==> src/rtl/pump_valve_sequencer.sv <==
// pump_valve_sequencer
//   Generates the control-air pattern for an N-stage peristaltic pump, the
//   outlet valve that gates the pump into the serpentine, and the serpentine
//   dwell timing. Firmware issues one start per dose and waits for done.
//   Abort returns every air line to the safe, pressurized state.
//
// Handshake: start is a single-cycle request that is taken only while the
//   sequencer is idle (busy = 0 and not in the done/abort cycle). A start
//   seen at any other time is dropped. Completion is reported by a
//   one-cycle done pulse. An abort is reported by a one-cycle aborted pulse.
//
// Ports:
//   clk           system clock, rising edge
//   rst_n         synchronous active-low reset
//   start         request a dose (taken only in IDLE)
//   abort         cancel the dose in progress (no effect in IDLE or DONE)
//   dir           0 = forward (stage 0..N-1), 1 = reverse; latched at accept
//   stroke_count  pump strokes for this dose; latched at accept
//   step_period   cycles per phase (0 behaves as 1); latched at accept
//   dwell         serpentine dwell cycles (0 skips the dwell); latched
//   pump_valve    per-stage air line, 1 = pressurized (membrane closed)
//   outlet_valve  1 = outlet closed
//   busy          high from accept until done
//   done          one-cycle pulse at normal completion
//   aborted       one-cycle pulse when an abort takes effect
//   strokes_done  completed strokes in the current or last dose
//   state_dbg     current FSM state encoding, for observation only
module pump_valve_sequencer #(
    parameter int NUM_VALVES = 3,
    parameter int PER_W      = 16,
    parameter int CNT_W      = 8
) (
    input  logic                  clk,
    input  logic                  rst_n,
    input  logic                  start,
    input  logic                  abort,
    input  logic                  dir,
    input  logic [CNT_W-1:0]      stroke_count,
    input  logic [PER_W-1:0]      step_period,
    input  logic [PER_W-1:0]      dwell,
    output logic [NUM_VALVES-1:0] pump_valve,
    output logic                  outlet_valve,
    output logic                  busy,
    output logic                  done,
    output logic                  aborted,
    output logic [CNT_W-1:0]      strokes_done,
    output logic [2:0]            state_dbg
);

    localparam int PH_W = $clog2(NUM_VALVES);
    localparam logic [PH_W-1:0] LAST_PH = PH_W'(NUM_VALVES - 1);

    typedef enum logic [2:0] {
        S_IDLE      = 3'd0,
        S_OPEN_OUT  = 3'd1,
        S_PUMP      = 3'd2,
        S_CLOSE_OUT = 3'd3,
        S_DWELL     = 3'd4,
        S_DONE      = 3'd5,
        S_ABORTED   = 3'd6
    } state_t;

    state_t            state;
    logic              dir_q;
    logic [CNT_W-1:0]  stroke_q;
    logic [PER_W-1:0]  per_q;
    logic [PER_W-1:0]  dwell_q;
    logic [PER_W-1:0]  tmr;      // counts down; a phase ends when it reaches 0
    logic [PH_W-1:0]   phase;
    logic [PER_W-1:0]  eff_per;
    logic [CNT_W-1:0]  strokes_inc;

    assign state_dbg = state;

    // Air pattern for one pump phase: exactly one stage released.
    function automatic logic [NUM_VALVES-1:0] stage_mask(input logic [PH_W-1:0] ph,
                                                         input logic rev);
        logic [NUM_VALVES-1:0] m;
        m = '1;
        for (int i = 0; i < NUM_VALVES; i++) begin
            if ((rev ? (NUM_VALVES - 1 - i) : i) == int'(ph)) m[i] = 1'b0;
        end
        return m;
    endfunction

    always_comb begin
        eff_per     = (step_period == '0) ? PER_W'(1) : step_period;
        strokes_inc = (strokes_done == '1) ? strokes_done : strokes_done + CNT_W'(1);
    end

    always_ff @(posedge clk) begin
        if (!rst_n) begin
            state        <= S_IDLE;
            pump_valve   <= '1;
            outlet_valve <= 1'b1;
            busy         <= 1'b0;
            done         <= 1'b0;
            aborted      <= 1'b0;
            strokes_done <= '0;
            dir_q        <= 1'b0;
            stroke_q     <= '0;
            per_q        <= PER_W'(1);
            dwell_q      <= '0;
            tmr          <= '0;
            phase        <= '0;
        end else begin
            done    <= 1'b0;
            aborted <= 1'b0;
            if (state == S_IDLE) begin
                if (start) begin
                    dir_q        <= dir;
                    stroke_q     <= stroke_count;
                    per_q        <= eff_per;
                    dwell_q      <= dwell;
                    strokes_done <= '0;
                    phase        <= '0;
                    if (stroke_count == '0) begin
                        // Nothing to pump: report completion without moving a valve.
                        state <= S_DONE;
                        done  <= 1'b1;
                    end else begin
                        state        <= S_OPEN_OUT;
                        busy         <= 1'b1;
                        outlet_valve <= 1'b0;
                        tmr          <= eff_per - PER_W'(1);
                    end
                end
            end else if (abort && state != S_DONE && state != S_ABORTED) begin
                // Done already issued in S_DONE, so abort is only honoured before it.
                state        <= S_ABORTED;
                aborted      <= 1'b1;
                busy         <= 1'b0;
                pump_valve   <= '1;
                outlet_valve <= 1'b1;
            end else begin
                case (state)
                    S_OPEN_OUT: begin
                        if (tmr == '0) begin
                            state      <= S_PUMP;
                            phase      <= '0;
                            tmr        <= per_q - PER_W'(1);
                            pump_valve <= stage_mask(PH_W'(0), dir_q);
                        end else begin
                            tmr <= tmr - PER_W'(1);
                        end
                    end
                    S_PUMP: begin
                        if (tmr != '0) begin
                            tmr <= tmr - PER_W'(1);
                        end else begin
                            tmr <= per_q - PER_W'(1);
                            if (phase != LAST_PH) begin
                                phase      <= phase + PH_W'(1);
                                pump_valve <= stage_mask(phase + PH_W'(1), dir_q);
                            end else begin
                                // End of a stroke: the count is visible from the next cycle.
                                strokes_done <= strokes_inc;
                                phase        <= '0;
                                if (strokes_inc == stroke_q) begin
                                    state        <= S_CLOSE_OUT;
                                    pump_valve   <= '1;
                                    outlet_valve <= 1'b1;
                                end else begin
                                    pump_valve <= stage_mask(PH_W'(0), dir_q);
                                end
                            end
                        end
                    end
                    S_CLOSE_OUT: begin
                        if (tmr != '0) begin
                            tmr <= tmr - PER_W'(1);
                        end else if (dwell_q == '0) begin
                            state <= S_DONE;
                            done  <= 1'b1;
                            busy  <= 1'b0;
                        end else begin
                            state <= S_DWELL;
                            tmr   <= dwell_q - PER_W'(1);
                        end
                    end
                    S_DWELL: begin
                        if (tmr != '0) begin
                            tmr <= tmr - PER_W'(1);
                        end else begin
                            state <= S_DONE;
                            done  <= 1'b1;
                            busy  <= 1'b0;
                        end
                    end
                    default: begin
                        // S_DONE and S_ABORTED last one cycle before IDLE.
                        state <= S_IDLE;
                    end
                endcase
            end
        end
    end

endmodule

==> config.mk <==
export PLATFORM = asap7
export DESIGN_NAME = pump_valve_sequencer
export DESIGN_NICKNAME = d
export VERILOG_FILES = /design/src/rtl/pump_valve_sequencer.sv
export SDC_FILE = /design/constraint.sdc
export NUM_CORES = 1
export LEC_CHECK = 0
export BUFFER_PORTS_ARGS = -buffer_cell BUFx2_ASAP7_75t_R
export CAP_MARGIN = 15
export CELL_PAD_IN_SITES_DETAIL_PLACEMENT = 1
export CELL_PAD_IN_SITES_GLOBAL_PLACEMENT = 1
export CORE_MARGIN = 1.5
export CORE_UTILIZATION = 35
export CORNER = TC
export CTS_CLUSTER_DIAMETER = 8
export DETAILED_ROUTE_END_ITERATION = 6
export PLACE_DENSITY = 0.76
export SLEW_MARGIN = 10
export SYNTH_ARGS = -nofsm -noshare
export SYNTH_HDL_FRONTEND = slang
export SYNTH_SLANG_ARGS = --single-unit
==> constraint.sdc <==
# times in ps, capacitances in fF
create_clock -name clk -period 360 [get_ports clk]
set_clock_uncertainty 5 [all_clocks]
set_input_delay 18 -clock clk [delete_from_list [all_inputs] [get_ports clk]]
set_output_delay 18 -clock clk [all_outputs]
set_load 0.5 [all_outputs]
* Word-level counts from Yosys, hierarchy flattened
Cells that the tools add are included.
** Storage, ports and cells
- Register bits after elaboration :: 77
- Input port bits :: 45
- Output and inout port bits :: 18
- Word-level logic and storage cells :: 154
** Operators by class
- Add/subtract/negate cells :: 6
- Eq/ne operators :: 32
- Mux-type cells :: 75
- Bitwise logic cells :: 2
- Reduce and logical (&&, ||, !) cells :: 26
** Operators with widths (number)
- $mux W16 :: 10
- $eq A32 B3 Y1 :: 2
- $logic_not A32 Y1 :: 2
- $pmux W16 S4 :: 1
- $sub A16 B1 Y16 const B :: 4
- $mux W8 :: 7
- $logic_not A16 Y1 :: 3
- $mux W3 :: 15
- $ne A4 B4 Y1 const B :: 8
- $mux W1 :: 29
- $ne A3 B3 Y1 const B :: 9
- $reduce_and A6 Y1 :: 3
- $mux W2 :: 8
- $reduce_bool A16 Y1 :: 1
- $ne A2 B2 Y1 const B :: 6
- $pmux W3 S4 :: 1
- $reduce_bool A3 Y1 :: 4
- $reduce_and A5 Y1 :: 2
- $add A8 B1 Y8 const B :: 1
- $eq A8 B8 Y1 :: 1
- $eq A8 B8 Y1 const B :: 1
- $logic_not A8 Y1 :: 1
- $reduce_and A7 Y1 :: 1
- $eq A3 B2 Y1 const B :: 2
- other kinds (16) :: 19

* Longest topological paths before layout
Gate-level depths: netlist of run 1.
- Depth after elaboration :: 9
- Mapped depth :: 9

* Worst setup path before layout of run 1
OpenSTA, ideal clock, no wires.
- Path kind :: flip-flop to flip-flop
- From :: register strokes_done[4]
- To :: register pump_valve[0]
- Setup time :: 21.5 ps
- Data arrival time :: 344.9 ps
- Required time :: 333.5 ps
- Slack :: -11.5 ps
- Stages on the path, launching flop included :: 9
- Clock period less this slack :: 371.5 ps
- Cell sequence :: DFFHQNx1 > BUFx6f > OR5x1 > OR3x1 > OA211x2 > OR4x1 > OR5x1 > AO221x1 > AOI22x1
** On the way
- Cells in the longest elaborated chain, start to end :: 8
** RTL lines
- start: declaration :: line 46 : output logic [CNT_W-1:0] strokes_done,
- start signal: assignment :: line 157 : strokes_done <= strokes_inc;
- $add A8 B1 Y8 or $eq A8 B8 Y1 (tied branches) :: line 88 : strokes_inc = (strokes_done == '1) ? strokes_done : strokes_done + CNT_W'(1);
- $mux W8 * :: line 88
- $eq A8 B8 Y1 * :: line 159 : if (strokes_inc == stroke_q) begin
- $mux W3 * :: line 159
- $mux W3 * :: line 152 : if (phase != LAST_PH) begin
- $mux W3 * :: line 148 : if (tmr != '0) begin
- $pmux W3 S2 * :: line 136 : case (state)
- $mux W3 * :: line 128 : end else if (abort && state != S_DONE && state != S_ABORTED) begin
- end signal: assignment :: line 142 : pump_valve <= stage_mask(PH_W'(0), dir_q);
- end signal: assignment :: line 154 : pump_valve <= stage_mask(phase + PH_W'(1), dir_q);
- end signal: assignment :: line 164 : pump_valve <= stage_mask(PH_W'(0), dir_q);
- end: declaration :: line 41 : output logic [NUM_VALVES-1:0] pump_valve,
Every way passes the cells marked *; elsewhere a longest branch is shown, timed or not. The select of a mux whose other input is x is not followed.
A chain may end at the register's enable or synchronous reset.

* Worst setup path in the final report of run 1
- From :: register strokes_done[3]
- To :: register pump_valve[0]
The elaborated chain is that of the path after synthesis.

==> out/metrics.csv, run 1 <==
stage;metric;value;unit
global_routing;grt_usage;7.866;%
worst_setup_path;critPathRequiredTime;406;ps
global_routing;grt-ovfl-total;0;
status;violations;negative setup slack;
worst_setup_path;worst-path-max-fanout;5;
timing;finalHoldViolCount;0;
clock_tree;h-tree-depth;3;
logic_synthesis;ys_seq_area_share;27.93;%
floorplanning;coreArea;224.5;sq um
logic_synthesis;syn_nets;695;
global_routing;grt_max_degree;54;
final_layout;drive_gt1_share;49.27;%
flow_run;cap_violations;0;
logic_synthesis;synth_area;80.39;sq um
worst_setup_path;regToRegEndpoint;pump_valve[0]$_SDFFE_PN1P_;
worst_setup_path;regToRegSetupSlack;-0.9;ps
global_routing;grt_pass1_vias;6655;
routing;top_layer_used;M5;
placement;place_area;90.21;sq um
clock_tree;cts_tree;built;
worst_setup_path;r2r-start;strokes_done[3]$_SDFFE_PN0P_;
logic_synthesis;syn-instance-count;650;
worst_setup_path;end_kind;register;
status;status;finished with violations;
timing;fin_ws;-0.8651;ps
clock_tree;path_clk_slew;25;ps
min_path;hold_depth;3;
placement;port_buffers;62;
floorplanning;die_y;18.16;microns
worst_setup_path;reg2regPathDepth;8;
timing;rsz0062_at_grt;true;
final_layout;finalInstanceArea;99.04;sq um
final_layout;nFillCells;1485;
logic_synthesis;async_reset_ff_share;0;%
min_path;whs_endpoint;per_q[2]$_SDFFE_PN0P_;
logic_synthesis;ys_top_cells_by_area;DFFHQNx1, OA211x2, XNOR2x2, NAND2x1, OA21x2;
logic_synthesis;ys_types;36;
logic_synthesis;yosysWarnings;1;
timing;fmax;2771;MHz
placement;gp_congestion;0.5925;
routing;routed_via_density;7.420;
floorplanning;die_area;329.6;sq um
clock_tree;cts.sinks;77;
clock_tree;clock_latency;67;ps
timing;fin_crit;360.9;ps
final_layout;nets;868;
final_layout;diodes;0;
timing;setup_viol;1;
pwr;p_leak;89.42;nW
logic_synthesis;synth_most_common_cell;DFFHQNx1;
logic_synthesis;synthTopCellsByCount;DFFHQNx1, NAND2x1, OA211x2, INVx1;
final_layout;areaGrowthSynthToFinish;23.20;%
worst_setup_path;cp.arrival;407;ps
floorplanning;rows;55;
floorplanning;start_util;35.81;%
logic_synthesis;synth_ff_type;DFFHQNx1;
clock_tree;clk_path_buf_depth;2;
clock_tree;root_buffer;BUFx4;
global_routing;grt_pass1_wl;3351;microns
min_path;min_from;step_period[2];
routing;ant_nets;0;
pwr;peakVddDrop;0.005068;V
routing;wl_m3;1077;microns
routing;wl_per_cell;2.283;microns
timing;drv_slew;0;
routing;drt-initial-drc-count;159;
worst_setup_path;path_class;register to register;
routing;wl;2137;microns
placement;dp_hpwl;1577;microns
floorplanning;die_w;18.16;microns
timing;timing.final.crit_share;100.2;%
pwr;power.total;0.001742;W
logic_synthesis;synth_seq_cells;77;
routing;first_pass_iters;4;
final_layout;finalCoreUtilization;44.11;%
routing;detail_route.drc_violations;0;
worst_setup_path;cp-start-kind;register;
logic_synthesis;syn_avg_cell_area;0.1237;sq um
clock_tree;cts_made_buffers;9;
routing;vias;6945;
timing;tightest_slew;121.6;ps
timing;relSlewSlack;62.00;%
pwr;power_density;17590;nW/um^2
min_path;hold_class;input port to register;
logic_synthesis;synth_top_area_share;27.93;%
logic_synthesis;yosysTopAreaCell;DFFHQNx1;
routing;drt-m2-wl;849;microns
routing;wl_m4;179;microns
floorplanning;ios;63;
## worst max-delay path, stage by stage, from the launching register on
cell and delay [ps]:
DFFHQNx1 64, OR4x1 57, BUFx6f 28, NOR2x1 19
AO21x1 26, XNOR2x2 36, OR5x1 57, AO221x1 39
AOI22x1 15
## what timing repair did
item / CTS / global route
hold buffers: 79 / 0
setup buffers: 0 / 7
endpoints found under the setup margin: 1 / 15
pin swaps: 1 / 4
hold endpoints to repair: 47 / 0
gates resized for setup: 0 / 1
## cells by family after synthesis
| group | share of synthesized area [%] |
|---|---|
| AND/OR/NAND/NOR | 26.70 |
| flip-flops | 27.93 |
| buffers and inverters | 6.474 |
| AO/OA/AOI/OAI | 29.52 |
| XOR/XNOR | 9.376 |
## registers in the layout (all words and copies together), names as in the netlist
register / flops
dwell_q: 16
per_q: 16
tmr: 16
stroke_q: 8
strokes_done: 8
pump_valve: 3
state_dbg: 3
phase: 2
aborted: 1
busy: 1
dir_q: 1
done: 1
outlet_valve: 1
## report_power, final
| part | internal [W] | switching (W) |
|---|---|---|
| clock | 0.000135 | 0.0000922 |
| sequential | 0.000384 | 0.0000784 |
| combinational | 0.000557 | 0.000495 |
## layout by cell type, fill, tap and decap left out, types with 6 or more instances in the layout
cell,n
AND2x2,29
AND3x1,35
AND4x1,12
AO21x1,41
AO221x1,9
AO32x1,25
AOI21x1,14
BUFx2,141
BUFx3,58
BUFx4,9
DFFHQNx1,77
INVx1,46
NAND2x1,73
NOR2x1,21
OA211x2,59
OA21x2,37
OAI21x1,8
OR2x2,6
OR3x1,19
OR4x1,16
XNOR2x2,41
XOR2x2,6
## layer usage
metal  global-route usage [%]  vias to the layer above
M7                          0                        -
M6                          0                        0
M5                      1.183                        0
M4                      2.476                       30
M3                      16.72                      341
M2                      17.56                     3865
M1                          -                     2709
## metrics by stage
stage / instances / worst slack, ps / hold WS, ps / setup TNS, ps
floorplan: 650 / -1.871 / 32.40 / -1.871
global placement: 836 / 5.207 / 47.83 / 0
detailed placement: 836 / 2.595 / 47.93 / 0
CTS: 929 / -2.167 / 0.3499 / -2.167
global route: 936 / -11.36 / 0.02914 / -13.22
finish: 936 / -0.8651 / 3.894 / -0.8651
## area by class of cell
class,instances,area (sq um),share of cell area [%]
Sequential cell,77,22.45,22.67
Tap cell,110,3.208,3.239
Inverter,46,2.012,2.032
Clock buffer,14,2.406,2.429
Multi-Input combinational cell,485,52.82,53.33
Timing Repair Buffer,204,16.14,16.30
## how the worst max path moves through the flow
| stage | startpoint | end | slack, ps | depth (start not counted) |
|---|---|---|---|---|
| final | strokes_done[3]$_SDFFE_PN0P_ | pump_valve[0]$_SDFFE_PN1P_ | -0.9 | 8 |
| after global routing | strokes_done[2]$_SDFFE_PN0P_ | pump_valve[0]$_SDFFE_PN1P_ | -11 | 8 |
| after CTS | strokes_done[2]$_SDFFE_PN0P_ | pump_valve[0]$_SDFFE_PN1P_ | -2 | 8 |
| after detailed placement | strokes_done[3]$_SDFFE_PN0P_ | pump_valve[0]$_SDFFE_PN1P_ | 3 | 8 |
| after global placement | strokes_done[2]$_SDFFE_PN0P_ | pump_valve[0]$_SDFFE_PN1P_ | 5 | 8 |
| after floorplan | strokes_done[2]$_SDFFE_PN0P_ | pump_valve[0]$_SDFFE_PN1P_ | -2 | 8 |
Power figures use the tool's default switching activity.
==> inputs of run 2 (changes only) <==
--- a/config.mk
+++ b/config.mk
@@ -6,7 +6,6 @@
 export NUM_CORES = 1
 export LEC_CHECK = 0
 export BUFFER_PORTS_ARGS = -buffer_cell BUFx2_ASAP7_75t_R
-export CAP_MARGIN = 15
 export CELL_PAD_IN_SITES_DETAIL_PLACEMENT = 1
 export CELL_PAD_IN_SITES_GLOBAL_PLACEMENT = 1
 export CORE_MARGIN = 1.5
@@ -14,7 +13,9 @@
 export CORNER = TC
 export CTS_CLUSTER_DIAMETER = 8
 export DETAILED_ROUTE_END_ITERATION = 6
+export MAX_ROUTING_LAYER = M5
 export PLACE_DENSITY = 0.76
+export RECOVER_POWER = 25
 export SLEW_MARGIN = 10
 export SYNTH_ARGS = -nofsm -noshare
 export SYNTH_HDL_FRONTEND = slang
==> run 2 against run 1 <==
The flow still finishes with violations (negative setup slack). Largest cell class unchanged. Final cell count is the same. Sequential cell count is the same. Combinational power is essentially flat. Maximum frequency shrank 0.45%.
==> out/metrics.csv, run 2 (same netlist as run 1, synthesis figures left out) <==
stage;metric;value;unit
global_routing;grt_pass1_wl;3402;microns
status;violations;negative setup slack;
timing;fin_crit;362.5;ps
worst_setup_path;worst-path-max-fanout;5;
floorplanning;die_y;18.16;microns
clock_tree;cts.sinks;77;
routing;vias;6915;
routing;wl_per_cell;2.296;microns
worst_setup_path;end_kind;register;
routing;ant_nets;0;
placement;place_inst;836;
pwr;p_leak;88.63;nW
placement;dp_hpwl;1565;microns
routing;wl;2149;microns
final_layout;nets;866;
global_routing;top_usage_layer;M2;
final_layout;reg_top3;dwell_q x16, per_q x16, tmr x16;
global_routing;grtUsagem4;2.165;%
timing;tightest_slew;119.7;ps
final_layout;final_common_cell;BUFx2;
global_routing;grt_max_degree;54;
timing;setup_viol;1;
clock_tree;cts_tree;built;
pwr;power_density;17360;nW/um^2
clock_tree;cts_made_buffers;9;
routing;routed_via_density;7.388;
final_layout;final_cell_mix;BUFx2, DFFHQNx1, NAND2x1;
clock_tree;path_clk_slew;28;ps
global_routing;grt_usage;10.33;%
final_layout;finalCoreUtilization;43.96;%
worst_setup_path;cp.arrival;410;ps
status;status;finished with violations;
routing;first_pass_iters;4;
clock_tree;root_buffer;BUFx4;
min_path;hold_class;input port to register;
floorplanning;start_util;35.81;%
clock_tree;h-tree-depth;3;
final_layout;drive_gt1_share;49.39;%
worst_setup_path;critPathRequiredTime;407;ps
placement;gp_congestion;0.6630;
floorplanning;rows;55;
timing;rsz0062_at_grt;true;
final_layout;areaGrowthSynthToFinish;22.78;%
pwr;peakVddDrop;0.005641;V
global_routing;use_m3;16.76;%
routing;detail_route.drc_violations;0;
timing;finalHoldViolCount;0;
timing;fin_ws;-2.483;ps
timing;fmax;2759;MHz
floorplanning;ios;63;
timing;timing.final.crit_share;100.7;%
flow_run;cap_violations;0;
timing;hold_ws;6.961;ps
floorplanning;die_area;329.6;sq um
final_layout;final_cells;936;
global_routing;grt_pass1_vias;6628;
clock_tree;clock_latency;67;ps
timing;drv_slew;0;
global_routing;grt-ovfl-total;0;
floorplanning;die_w;18.16;microns
routing;drt-initial-drc-count;139;
floorplanning;coreArea;224.5;sq um
timing;relSlewSlack;62.58;%
final_layout;diodes;0;
global_routing;use_m2;18.06;%
placement;port_buffers;62;
worst_setup_path;cp-start-kind;register;
clock_tree;clk_path_buf_depth;2;
worst_setup_path;path_class;register to register;
final_layout;nFillCells;1470;
run 2: cell types whose count changed in the layout (fill, tap and decap cells not counted), sizes merged:
| cell | before | now |
|---|---|---|
| INV | 46 | 49 |
| BUF | 218 | 215 |
run 2: worst max-delay path, stage by stage, from the launching register on:
cell and delay [ps]:
DFFHQNx1 66, OR4x1 56, BUFx6f 27, AO21x1 22, OA211x2 31, OR4x1 32
OR5x1 54, AO221x1 39, AOI22x1 15
run 2: per-layer routing:
layer	vias up	part of all wire (%)	routed length (microns)
M7	-	0	0
M6	0	0	0
M5	0	1.5	32
M4	31	7.9	170
M3	334	50	1080
M2	3843	40	866
M1	2707	-	-
run 2: what timing repair did:
item,CTS,global route
hold buffers,79,2
setup endpoints to repair,1,12
resized for setup,0,2
setup buffers,2,1
endpoints found under the hold margin,48,2
pin swaps,3,4
run 2: path summary, 6_finish.rpt:
kind	start	endpoint	cells after the start	slack (ps)
max	strokes_done[1]$_SDFFE_PN0P_	pump_valve[0]$_SDFFE_PN1P_	8	-2
min reg2reg	pump_valve[2]$_SDFFE_PN1P_	pump_valve[2]$_SDFFE_PN1P_	1	47
max reg2reg	strokes_done[1]$_SDFFE_PN0P_	pump_valve[0]$_SDFFE_PN1P_	8	-2
min	step_period[4]	per_q[4]$_SDFFE_PN0P_	3	7
run 2: per-stage QoR:
stage	power, W	TNS [ps]	setup WS, ps	instance area, sq um
after global routing	0.001777	-13.26	-11.22	98.71
final	0.001714	-2.483	-2.483	98.71
after detailed placement	0.001488	-1.182	-1.182	90.21
after global placement	0.001473	0	5.168	90.21
after CTS	0.001707	-3.140	-3.140	98.37
after floorplan	0.001310	-1.871	-1.871	80.51
run 2: layout make-up:
cell class	instances	area, sq um	share of cell area, %
multi-input cells	485	52.88	53.57
well taps	110	3.208	3.250
flip-flops and latches	77	22.45	22.75
clock inverters	3	0.2479	0.2511
inverters	46	2.012	2.038
repair buffers	202	15.92	16.13
clock buffers	13	1.983	2.009
run 2: report_power, final:
| part | switching [W] | total, W | internal [W] |
|---|---|---|---|
| sequential | 0.0000784 | 0.000462 | 0.000384 |
| clock | 0.0000982 | 0.000210 | 0.000112 |
| combinational | 0.000494 | 0.00104 | 0.000548 |
| total | 0.000670 | 0.00171 | 0.00104 |
==> inputs of run 3 (changes only) <==
--- a/config.mk
+++ b/config.mk
@@ -5,16 +5,17 @@
 export SDC_FILE = /design/constraint.sdc
 export NUM_CORES = 1
 export LEC_CHECK = 0
+export ABC_AREA = 1
 export BUFFER_PORTS_ARGS = -buffer_cell BUFx2_ASAP7_75t_R
 export CELL_PAD_IN_SITES_DETAIL_PLACEMENT = 1
 export CELL_PAD_IN_SITES_GLOBAL_PLACEMENT = 1
 export CORE_MARGIN = 1.5
-export CORE_UTILIZATION = 35
+export CORE_UTILIZATION = 43
 export CORNER = TC
 export CTS_CLUSTER_DIAMETER = 8
 export DETAILED_ROUTE_END_ITERATION = 6
 export MAX_ROUTING_LAYER = M5
-export PLACE_DENSITY = 0.76
+export PLACE_DENSITY = 0.88
 export RECOVER_POWER = 25
 export SLEW_MARGIN = 10
 export SYNTH_ARGS = -nofsm -noshare
==> run 3 against run 2 <==
The run now ends clean. First-iteration DRC count down 34%. Maximum frequency up 1.2%. Final cell count is 11% higher. Final area grew 6.9%. Clock-buffer cell count is 2 higher. Largest cell class unchanged. Largest power group unchanged. Highest routed layer unchanged.
==> out/metrics.csv, run 3 <==
stage;metric;value;unit
placement;gp_congestion;0.6249;
timing;relSlewSlack;56.02;%
worst_setup_path;crit_path_cell_trace;BUFx6f, AND3x1, BUFx3, NOR2x1, INVx1, OR3x1, NAND2x1, AOI21x1, AND2x2, NOR2x2;
logic_synthesis;synth_most_common_cell;INVx1;
routing;wl;2246;microns
timing;hold_ws;3.319;ps
worst_setup_path;crit_family;simple AND/OR/NAND/NOR gates;
logic_synthesis;synth_xor_area_share;4.992;%
timing;tightest_slew;140.7;ps
logic_synthesis;yosysTopAreaCell;DFFHQNx1;
worst_setup_path;cp.arrival;407;ps
floorplanning;die_y;17.20;microns
global_routing;grt_max_degree;58;
global_routing;grt-ovfl-total;0;
routing;detail_route.drc_violations;0;
global_routing;grt_pass1_wl;3499;microns
logic_synthesis;synth_comb_area_leader;compound AO/OA/AOI/OAI gates;
logic_synthesis;synthTopCellsByCount;INVx1, AOI21x1, DFFHQNx1, NAND2x1;
routing;first_pass_iters;4;
timing;fmax;2791;MHz
logic_synthesis;synthSimpleGateAreaFrac;28.16;%
pwr;power_density;17710;nW/um^2
worst_setup_path;slowest_delay;75;ps
final_layout;nets;974;
clock_tree;h-tree-depth;3;
routing;drt-initial-drc-count;92;
status;status;finished, final reports clean;
routing;ant_nets;0;
logic_synthesis;synthAdderAreaFrac;0;%
final_layout;final_common_cell;BUFx2;
worst_setup_path;end_kind;register;
logic_synthesis;syn-instance-count;741;
logic_synthesis;ys_top_cells_by_area;DFFHQNx1, AOI21x1, OA21x2, NAND2x1, NOR2x1;
placement;port_buffers;62;
timing;rsz0062_at_grt;true;
logic_synthesis;async_reset_ff_share;0;%
logic_synthesis;synth_area;86.74;sq um
pwr;p_leak;92.26;nW
pwr;peakVddDrop;0.004506;V
routing;wl_m3;1122;microns
clock_tree;root_buffer;BUFx4;
worst_setup_path;slowest_stage;DFFHQNx2;
placement;place_inst;911;
logic_synthesis;syn_avg_cell_area;0.1171;sq um
final_layout;reg_top3;dwell_q x16, per_q x16, tmr x16;
clock_tree;path_clk_slew;25;ps
global_routing;grt_pass1_vias;6795;
logic_synthesis;ys_types;38;
routing;top_layer_used;M5;
logic_synthesis;synth_seq_cells;77;
worst_setup_path;path_class;register to register;
floorplanning;coreArea;198.6;sq um
routing;routed_via_density;6.869;
clock_tree;cts_made_buffers;9;
final_layout;diodes;0;
final_layout;areaGrowthSynthToFinish;21.62;%
routing;vias;7130;
clock_tree;clk_path_buf_depth;2;
worst_setup_path;worst-path-max-fanout;23;
routing;wl_m4;172;microns
final_layout;final_cell_mix;BUFx2, INVx1, AOI21x1;
worst_setup_path;cp.buffers_inverters;3;
final_layout;nFillCells;1468;
worst_setup_path;cp-start-kind;register;
timing;fin_tns_setup;0;ps
logic_synthesis;synth_ff_type;DFFHQNx1;
clock_tree;clock_latency;66;ps
flow_run;cap_violations;0;
min_path;hold_class;input port to register;
routing;wl_per_cell;2.164;microns
global_routing;grt_usage;11.82;%
worst_setup_path;critPathRequiredTime;409;ps
timing;setup_viol;0;
timing;drv_slew;0;
logic_synthesis;synth_compound_area_share;32.54;%
placement;dp_hpwl;1595;microns
logic_synthesis;ys_seq_area_share;25.89;%
floorplanning;start_util;43.67;%
floorplanning;rows;52;
routing;drt-m2-wl;878;microns
timing;finalHoldViolCount;0;
final_layout;final_cells;1038;
clock_tree;cts_tree;built;
clock_tree;cts.sinks;77;
floorplanning;die_area;295.9;sq um
floorplanning;die_w;17.20;microns
logic_synthesis;syn_nets;786;
final_layout;finalCoreUtilization;53.10;%
logic_synthesis;synth_top_area_share;25.89;%
floorplanning;ios;63;
timing;timing.final.crit_share;99.51;%
timing;fin_crit;358.3;ps
logic_synthesis;yosysWarnings;1;
final_layout;drive_gt1_share;41.86;%
[run 3: timing repair]
item | 4_1_cts | 5_1_grt
resized for setup | 2 | 2
endpoints found under the hold margin | 46 | 5
setup buffers | 6 | 12
hold buffers | 88 | 5
pin swaps | 3 | 8
gates cloned | 0 | 0
endpoints found under the setup margin | 8 | 7
[run 3: per-layer routing]
metal | vias to the layer above | GRT usage, %
M7 | - | -
M6 | 0 | -
M5 | 0 | 2.914
M4 | 61 | 1.582
M3 | 348 | 18.10
M2 | 3885 | 21.47
M1 | 2836 | -
[run 3: final timing paths]
kind,from,to,slack (ps),cells past startpoint
worst max-delay path,state_dbg[2]$_SDFFE_PN0P_,state_dbg[2]$_SDFFE_PN0P_,2,10
worst min-delay path,dwell[3],dwell_q[3]$_SDFFE_PN0P_,3,5
worst max register to register,state_dbg[2]$_SDFFE_PN0P_,state_dbg[2]$_SDFFE_PN0P_,2,10
worst min register to register,outlet_valve$_SDFFE_PN1P_,outlet_valve$_SDFFE_PN1P_,47,1
[run 3: kinds of logic after synthesis]
group / after synthesis
flops: 77
compound gates: 257
xor+xnor: 27
buf+inv: 129
simple gates: 251
[run 3: metrics by stage]
step | total power (W) | instance area (sq um) | worst slack (ps)
3_5_place_dp | 0.001619 | 95.02 | -15.30
2_1_floorplan | 0.001455 | 86.85 | 3.806
5_1_grt | 0.001937 | 105.5 | -5.440
4_1_cts | 0.001830 | 104.0 | 5.586
3_3_place_gp | 0.001602 | 95.02 | -8.692
6_report | 0.001868 | 105.5 | 1.747
[run 3: tightest hold or removal path: stages]
cell,delay [ps]
BUFx2,15
BUFx2,17
BUFx2,18
OAI21x1,12
AOI21x1,9
[run 3: power breakdown]
group          switching [W]  total (W)  internal [W]
clock network      0.0000928   0.000185     0.0000918
registers          0.0000740   0.000464      0.000390
logic               0.000671    0.00122      0.000548
[run 3: cell type report]
| type | count | area (sq um) | area share, % |
|---|---|---|---|
| Clock buffer | 15 | 1.793 | 1.700 |
| Clock inverter | 1 | 0.1021 | 0.09675 |
| Inverter | 94 | 4.287 | 4.064 |
| Multi-Input combinational cell | 535 | 57.21 | 54.24 |
| Sequential cell | 77 | 22.47 | 21.30 |
| Tap cell | 104 | 3.033 | 2.875 |
| Timing Repair Buffer | 212 | 16.59 | 15.73 |
